--- src/rtl/fun_rdy_ctl.sv ---
// Functional-unit availability controller for the issue stage: tracks multiplier and
// address-unit occupancy, gates readiness on execute stall, aborts on flush, flags bad issues.
module fun_rdy_ctl #(
    parameter int MUL_LAT = 4,
    parameter int CNT_W   = 3
) (
    input  logic       clk,
    input  logic       rst,
    input  logic       mul_ins_vld,
    input  logic       alu1_ins_vld,
    input  logic       alu2_ins_vld,
    input  logic       adr_ins_vld,
    input  logic       mem_ack,
    input  logic       stall_frm_exe,
    input  logic       flush,
    output logic [3:0] fun_rdy_frm_exe,
    output logic       mul_done,
    output logic [3:0] iss_err
);

    typedef enum logic [1:0] {
        M_IDLE = 2'd0,
        M_BUSY = 2'd1,
        M_DONE = 2'd2
    } mul_st_e;

    typedef enum logic {
        A_IDLE = 1'b0,
        A_WAIT = 1'b1
    } adr_st_e;

    localparam logic [CNT_W-1:0] CNT_LOAD = CNT_W'(MUL_LAT - 2);
    localparam logic [CNT_W-1:0] CNT_ONE  = CNT_W'(1);

    mul_st_e          mul_st_q, mul_st_d;
    adr_st_e          adr_st_q, adr_st_d;
    logic [CNT_W-1:0] cnt_q, cnt_d;
    logic [3:0]       rdy_q, rdy_d;
    logic             done_q, done_d;
    logic [3:0]       err_q, err_d;
    logic [3:0]       vld_s;
    logic [3:0]       acc_s;

    assign vld_s = {adr_ins_vld, alu2_ins_vld, alu1_ins_vld, mul_ins_vld};
    assign acc_s = vld_s & rdy_q;

    // Multiplier occupancy; the counter holds the busy cycles still remaining before M_DONE.
    always_comb begin
        mul_st_d = mul_st_q;
        cnt_d    = cnt_q;
        if (flush) begin
            mul_st_d = M_IDLE;
            cnt_d    = '0;
        end else begin
            case (mul_st_q)
                M_IDLE: begin
                    if (acc_s[0]) begin
                        if (MUL_LAT > 2) begin
                            mul_st_d = M_BUSY;
                            cnt_d    = CNT_LOAD;
                        end else begin
                            mul_st_d = M_DONE;
                            cnt_d    = '0;
                        end
                    end else begin
                        mul_st_d = M_IDLE;
                    end
                end
                M_BUSY: begin
                    if (cnt_q <= CNT_ONE) begin
                        mul_st_d = M_DONE;
                        cnt_d    = '0;
                    end else begin
                        cnt_d = cnt_q - CNT_ONE;
                    end
                end
                M_DONE: begin
                    mul_st_d = M_IDLE;
                    cnt_d    = '0;
                end
                default: begin
                    mul_st_d = M_IDLE;
                    cnt_d    = '0;
                end
            endcase
        end
    end

    // Address unit stays blocked from issue until memory acknowledges.
    always_comb begin
        adr_st_d = adr_st_q;
        if (flush) begin
            adr_st_d = A_IDLE;
        end else begin
            case (adr_st_q)
                A_IDLE: begin
                    if (acc_s[3]) begin
                        adr_st_d = A_WAIT;
                    end else begin
                        adr_st_d = A_IDLE;
                    end
                end
                A_WAIT: begin
                    if (mem_ack) begin
                        adr_st_d = A_IDLE;
                    end else begin
                        adr_st_d = A_WAIT;
                    end
                end
                default: adr_st_d = A_IDLE;
            endcase
        end
    end

    // Outputs are derived from next state so they describe the coming cycle.
    always_comb begin
        rdy_d  = {(adr_st_d == A_IDLE), 1'b1, 1'b1, (mul_st_d == M_IDLE)} & {4{~stall_frm_exe}};
        done_d = (mul_st_d == M_DONE);
        err_d  = err_q | (vld_s & ~rdy_q);
    end

    // State and output registers.
    always_ff @(posedge clk) begin
        if (rst) begin
            mul_st_q <= M_IDLE;
            adr_st_q <= A_IDLE;
            cnt_q    <= '0;
            rdy_q    <= 4'b1111;
            done_q   <= 1'b0;
            err_q    <= 4'b0000;
        end else begin
            mul_st_q <= mul_st_d;
            adr_st_q <= adr_st_d;
            cnt_q    <= cnt_d;
            rdy_q    <= rdy_d;
            done_q   <= done_d;
            err_q    <= err_d;
        end
    end

    assign fun_rdy_frm_exe = rdy_q;
    assign mul_done        = done_q;
    assign iss_err         = err_q;

endmodule

--- config.mk ---
export PLATFORM = ihp-sg13g2
export DESIGN_NAME = fun_rdy_ctl
export DESIGN_NICKNAME = d
export VERILOG_FILES = /design/src/rtl/fun_rdy_ctl.sv
export SDC_FILE = /design/constraint.sdc
export NUM_CORES = 1
export LEC_CHECK = 0
export ABC_AREA = 1
export BUFFER_PORTS_ARGS = -buffer_cell sg13g2_buf_2
export CORE_AREA = 18 18 81 84
export DETAILED_ROUTE_END_ITERATION = 8
export DIE_AREA = 0 0 99 102
export GPL_ROUTABILITY_DRIVEN = 1
export PLACE_DENSITY = 0.52
export SLEW_MARGIN = 20
export SYNTH_ARGS = -nofsm -noshare
export SYNTH_HDL_FRONTEND = slang
export SYNTH_SLANG_ARGS = --single-unit
--- constraint.sdc ---
create_clock -name clk -period 0.8 [get_ports clk]
set_input_delay 0.12 -clock clk [delete_from_list [all_inputs] [get_ports clk]]
set_output_delay 0.12 -clock clk [all_outputs]
set_load 0.02 [all_outputs]
==> results of run 1 <==
==> through the flow <==
stage          utilization, %  power [mW]  area (µm²)  hold slack (ps)  cells
6_report                33.21       1.217        1332            106.0     96
5_1_grt                 33.21       1.264        1332            105.5     96
4_1_cts                 33.21       1.230        1332            105.9     96
3_5_place_dp            32.40       1.029        1299            283.5     92
3_3_place_gp            32.40       1.029        1299            280.4     92
2_1_floorplan               -      0.9845        1152            172.7     76
==> cells in the mapped netlist (all sizes together) <==
master / instances
dfrbpq: 13
inv: 12
a21oi: 9
nand2: 9
nor2: 9
nand2b: 3
nand3: 2
nor2b: 2
buf: 1
nor3: 1
o21ai: 1
tiehi: 1
xnor2: 1
==> power by group <==
group	total, mW	internal (mW)	switching, mW
combinational	0.103	0.0441	0.0590
sequential	0.907	0.895	0.0116
clock	0.207	0.0792	0.128
==> worst max-delay path by stage <==
stage | start | endpoint | cells past startpoint
after global placement | cnt_q[1]$_SDFFE_PP0P_ | cnt_q[1]$_SDFFE_PP0P_ | 4
after floorplan | fun_rdy_frm_exe[0]$_SDFF_PP1_ | fun_rdy_frm_exe[0]$_SDFF_PP1_ | 5
after detailed placement | rst | fun_rdy_frm_exe[3]$_SDFF_PP1_ | 5
final | cnt_q[1]$_SDFFE_PP0P_ | cnt_q[1]$_SDFFE_PP0P_ | 4
after global routing | mul_st_q[1]$_SDFF_PP0_ | fun_rdy_frm_exe[0]$_SDFF_PP1_ | 6
after CTS | mul_st_q[1]$_SDFF_PP0_ | mul_done | 1
==> cell usage in the layout, fill, tap and decap left out <==
cell type and instances:
nor2_2 4, buf_2 20, nand2_1 7, nand3_1 2, nand2_2 2, dfrbpq_1 13, inv_2 1, nor2b_2 1
nand2b_1 3, o21ai_1 1, a21oi_1 9, xnor2_1 1, nor2_1 5, nor2b_1 1, inv_4 1, inv_1 11
nor3_2 1, tiehi 13
==> logic make-up (layout without fill, tap and decap cells) <==
logic type / after synthesis / after routing
flip-flops: 13 / 13
AND/OR/NAND/NOR: 26 / 26
XOR/XNOR: 1 / 1
buffers and inverters: 13 / 33
other: 1 / 13
AO/OA/AOI/OAI: 10 / 10
==> sequential cells by signal (all words and copies together) (netlist names) <==
register / count
cnt_q: 3
adr_st_q: 1
mul_st_q: 2
fun_rdy_frm_exe: 3
iss_err: 4
==> metal layers <==
layer   part of all wire (%)  global-route usage (%)  vias up
Metal1                     -                       -      254
Metal2                    52                   5.313      176
Metal3                    48                   4.571        0
Metal4                     0                       0        0
Metal5                     0                       0        -
==> critical path: stages (launching register included) <==
cell and delay [ps]:
dfrbpq_1 240, nor2_2 70, nor2_2 90, nand2_1 60
a21oi_1 80
==> cell type report <==
type,count,area [µm²]
fill,274,2678
sequential,13,636.9
multi-input combinational,37,341.1
timing repair buffer,17,154.2
tie,13,94.35
inverter,12,72.58
clock buffer,3,27.22
clock inverter,1,5.443
==> out/qor.yml, run 1 <==
status:
  outcome: "complete, no violations"
sta:
  rsz0062_at_grt: "false"
  skew_ps: 2.124
  period_share_pct: 82.42
  report.final.slew_viol_count: 0
  tightest_slew_ps: 100.7
  setup_tns_ps: 0
  worst_slack_ps: 140.6
  min_period_ps: 659.4
  setup-violations-final: 0
  drv_fanout: 0
  timing_hold_violations_final: 0
  slew_headroom_pct: 95.99
  fmax_mhz: 1517
yosys:
  post-synth-top-area-fraction_pct: 59.80
  synth.area.mux_share_pct: 0
  synth_comb_area_leader: "simple AND/OR/NAND/NOR gates"
  synth_compound_area_share_pct: 8.518
  syn-cell-area_um2: 1065
  syn_avg_cell_area_um2: 16.64
  synth_seq_cells: 13
  synthXorXnorAreaFrac_pct: 1.363
  synth_area_leaders: "dfrbpq_1 (60%), a21oi_1 (7.7%), inv_1 (5.1%), nand2_1 (4.8%), nor2_2 (4.1%)"
  synth_cell_type_count: 18
  synthCells: 64
  synth_top_area_cell: "dfrbpq_1"
  yosysSeqAreaShare_pct: 59.80
  yosysWarningCount: 1
  yosys.area_share.simple_pct: 22.15
final_layout:
  nNetsFinal: 106
  antenna_cells: 0
  area_growth_pct: 25.04
  drive_above_1_share_pct: 31.25
flow_run:
  maxCapViolCount: 0
setup_path:
  arrival_ps: 710
  crit_fanout: 4
  r2r-end: "cnt_q[1]$_SDFFE_PP0P_"
  r2r_start: "cnt_q[1]$_SDFFE_PP0P_"
  r2r_setup_slack_ps: 140
  cp.required_ps: 850
  cp-start-kind: "register"
  path_class: "register to register"
  rr_worst_depth: 4
  cp-end-kind: "register"
placed_design:
  dp_worst_setup_slack_ps: 138.3
  dp_hpwl_um: 1388
  place.port_buffers: 17
  gp_congestion: 0.4568
grt:
  grt_overflow_total: 0
  grt_max_degree: 8
  grt_antenna_before_repair: 0
  grt_pass1_wl_um: 2635
  track_usage_pct: 2.461
  grt_pass1_vias: 466
drt:
  dr.pass1.iters: 2
  drt-initial-drc-count: 34
  vias: 430
  dr_wl_metal4_um: 0
  avgViaCountPerCell: 4.479
  drc_errors: 0
  wirelength_um: 1631
  wl_metal3_um: 778
  metal2_length_um: 853
  wl_per_cell_um: 16.99
  ant_nets: 0
die:
  die_h_um: 102
  taps: 0
  die_w_um: 99
  pin_count: 18
  die_area_um2: 10100
  design.core.area_um2: 4010
  rows: 17
  start_util_pct: 26.56
clock_network:
  clock-sinks: 13
  cts_buffers: 3
  clk_latency_ps: 170
  clock_path_buffers: 2
  cts_tree: "done"
  htreeDepth: 1
  cts_resized: 0
  cts-root-buf: "buf_2"
  ctsHoldBuffers: 0
  path_clk_slew_ps: 70
  cts_setup_buffers: 0
pwr:
  p_per_area_nw_per_um2: 913.7
  ir_drop_mv: 5.034
  power_leakage_nw: 170.2
hold_path:
  hold_class: "input port to register"
  hold_end: "iss_err[3]$_SDFF_PP0_"
  min_from: "rst"
  worstHoldPathCells: 2
No activity file was read; power rests on OpenSTA's default activity.
==> run 2: changes to the inputs <==
ABC_AREA = 0   (was 1)
PLACE_DENSITY = 0.5   (was 0.52)
==> run 2 against run 1 <==
Net effect: hold slack got worse by 29 ps; combinational power is 6% lower; sequential power is essentially flat; sequential cell count unchanged; die area stayed put.
==> out/qor.yml, run 2 <==
final_layout:
  fin_area_um2: 1261  # -5.3%
  largest_reg_flops: 4  # unchanged
  final_cell_mix: "buf_2 (20), dfrbpq_1 (13), tiehi (13)"
  nFillCells: 285  # +4.0%
  nNetsFinal: 96  # -9.4%
  antenna_cells: 0  # unchanged
  drive_above_1_share_pct: 26.74  # -4.5 points
  layout_commonest_cell: "buf_2"
  area_growth_pct: 27.76
grt:
  grt_pass1_vias: 420  # -9.9%
  track_usage_pct: 2.388  # -0.073 points
  grt_antenna_before_repair: 0  # unchanged
  grt_max_degree: 8  # unchanged
  grt_overflow_total: 0  # unchanged
  grt_pass1_wl_um: 2520  # -4.4%
pwr:
  ir_drop_mv: 3.982  # -21%
  p_per_area_nw_per_um2: 960.8  # +5.2%
  power_leakage_nw: 172.8  # +1.5%
yosys:
  synthXorXnorAreaFrac_pct: 0  # -1.4 points
  synth_area_leaders: "dfrbpq_1 (65%), a21oi_1 (7.4%), nor2_1 (5.9%), nand2b_1 (3.7%), inv_1 (2.8%)"
  syn-cell-area_um2: 987.0  # -7.3%
  yosysWarningCount: 1  # unchanged
  yosysSeqAreaShare_pct: 64.52  # +4.7 points
  synthCells: 53  # -17%
  synth_cell_type_count: 16  # -2
  synth.area.mux_share_pct: 1.838  # +1.8 points
  syn_avg_cell_area_um2: 18.62  # +12%
  synth_comb_area_leader: "simple AND/OR/NAND/NOR gates"
  post-synth-top-area-fraction_pct: 64.52  # +4.7 points
  synth_top_area_cell: "dfrbpq_1"
  yosys.cell_count.top_type: "dfrbpq_1"
  synth_seq_cells: 13  # unchanged
  yosys.area_share.simple_pct: 20.22  # -1.9 points
  ys.flop_type: "dfrbpq_1"
  ys_top_cells_by_count: "dfrbpq_1 (13), a21oi_1 (8), nor2_1 (8)"
  synth_compound_area_share_pct: 9.191  # +0.67 points
setup_path:
  path_class: "register to register"
  cp.required_ps: 850  # about the same
  crit_buf_inv: 0  # unchanged
  max_stage_delay_ps: 220  # -20 ps
  cp-end-kind: "register"
  r2r_start: "mul_st_q[0]$_SDFF_PP0_"
  r2r_setup_slack_ps: 60  # -80 ps
  critPathSlowestCell: "dfrbpq_1"
  endpoint: "cnt_q[1]$_SDFFE_PP0P_"
  crit_fanout: 4  # unchanged
  worstSetupPathDepth: 3  # -1
  worstSetupStartpoint: "mul_st_q[0]$_SDFF_PP0_"
  r2r-end: "cnt_q[1]$_SDFFE_PP0P_"
  rr_worst_depth: 3  # -1
  cp_cell_sequence: "nor2b_1, mux2_1, a21oi_1"
  crit_family: "flip-flops"
  cp-start-kind: "register"
  arrival_ps: 790  # +80 ps
die:
  start_util_pct: 24.62  # -1.9 points
  rows: 17  # unchanged
  pin_count: 18  # unchanged
  die_w_um: 99  # unchanged
  taps: 0  # unchanged
  design.core.area_um2: 4010  # unchanged
  die_area_um2: 10100  # unchanged
  die_h_um: 102  # unchanged
clock_network:
  cts_buffers: 3  # unchanged
  clk_latency_ps: 170  # about the same
  path_clk_slew_ps: 70  # about the same
  clock_path_buffers: 2  # unchanged
  ctsHoldBuffers: 0  # unchanged
  clock-sinks: 13  # unchanged
  cts_tree: "done"
  htreeDepth: 1  # unchanged
  cts-root-buf: "buf_2"
  cts_setup_buffers: 0  # unchanged
  cts_resized: 0  # unchanged
drt:
  dr.pass1.iters: 2  # unchanged
  ant_nets: 0  # unchanged
  avgViaCountPerCell: 4.628  # +3.3%
  vias: 398  # -7.4%
  drt-initial-drc-count: 30  # -12%
  wl_per_cell_um: 18.36  # +8.1%
  drc_errors: 0  # unchanged
  wirelength_um: 1579  # -3.2%
sta:
  skew_ps: 1.992  # -0.1315 ps
  report.final.slew_viol_count: 0  # unchanged
  tightest_slew_ps: 128.8  # +28.11 ps
  drv_fanout: 0  # unchanged
  holdWs_ps: 77.04  # -28.99 ps
  fmax_mhz: 1357  # -11%
  timing_hold_violations_final: 0  # unchanged
  rsz0062_at_grt: "false"
  min_period_ps: 737.2  # +77.83 ps
  setup_tns_ps: 0  # unchanged
  setup-violations-final: 0  # unchanged
  slew_headroom_pct: 94.86  # -1.1 points
  period_share_pct: 92.15  # +9.7 points
  worst_slack_ps: 62.81  # -77.83 ps
status:
  outcome: "complete, no violations"
placed_design:
  place.port_buffers: 17  # unchanged
  gp_congestion: 0.4355  # -4.7%
  dp_hpwl_um: 1335  # -3.9%
  dp_worst_setup_slack_ps: 79.34  # -58.93 ps
  placedInstanceArea_um2: 1228  # -5.4%
flow_run:
  maxCapViolCount: 0  # unchanged
hold_path:
  hold_class: "input port to register"
## run 2: cell types whose count changed after synthesis, sizes merged
cell / delta
a21oi: -1
xnor2: -1
inv: -7
nand3: -2
nor2b: +1
o21ai: +1
mux2: +1
nand2b: +1
or3: +1
nand3b: +2
or2: +1
nand2: -8
## run 2: report_power, final
part | total [mW] | switching (mW) | internal (mW)
logic | 0.0968 | 0.0525 | 0.0444
clock network | 0.208 | 0.129 | 0.0792
registers | 0.906 | 0.0116 | 0.895
## run 2: logic make-up after synthesis
group	after synthesis
flip-flops	13
buffers and inverters	6
AND/OR/NAND/NOR	22
multiplexers	1
other	1
AO/OA/AOI/OAI	10
## run 2: worst min path at each step
stage	end	slack [ps]	start	depth (start not counted)
floorplan	iss_err[0]$_SDFF_PP0_	180	rst	1
global placement	iss_err[3]$_SDFF_PP0_	260	rst	2
detailed placement	iss_err[3]$_SDFF_PP0_	260	rst	2
CTS	iss_err[3]$_SDFF_PP0_	70	rst	2
global route	iss_err[3]$_SDFF_PP0_	60	rst	2
finish	iss_err[3]$_SDFF_PP0_	80	rst	2
## run 2: cell type report
| type | instances | area (µm²) | share of cell area [%] |
|---|---|---|---|
| Tie cell | 13 | 94.35 | 7.482 |
| Timing Repair Buffer | 18 | 161.5 | 12.81 |
| Inverter | 5 | 27.22 | 2.158 |
| Clock buffer | 3 | 27.22 | 2.158 |
| Clock inverter | 1 | 5.443 | 0.4317 |
| Multi-Input combinational cell | 33 | 308.4 | 24.46 |
| Sequential cell | 13 | 636.9 | 50.50 |
## run 2: layer usage
layer | track usage [%] | wire length [µm] | vias up
Metal4 | 0 | 5 | 0
Metal3 | 3.865 | 728 | 2
Metal1 | - | - | 235
Metal2 | 5.877 | 846 | 161
Metal5 | 0 | 0 | -
## run 2: metrics by stage
step / cells / power (mW) / utilization [%]
2_1_floorplan: 65 / 0.9782 / -
3_3_place_gp: 82 / 1.021 / 30.63
3_5_place_dp: 82 / 1.022 / 30.63
4_1_cts: 86 / 1.224 / 31.45
5_1_grt: 86 / 1.263 / 31.45
6_report: 86 / 1.212 / 31.45
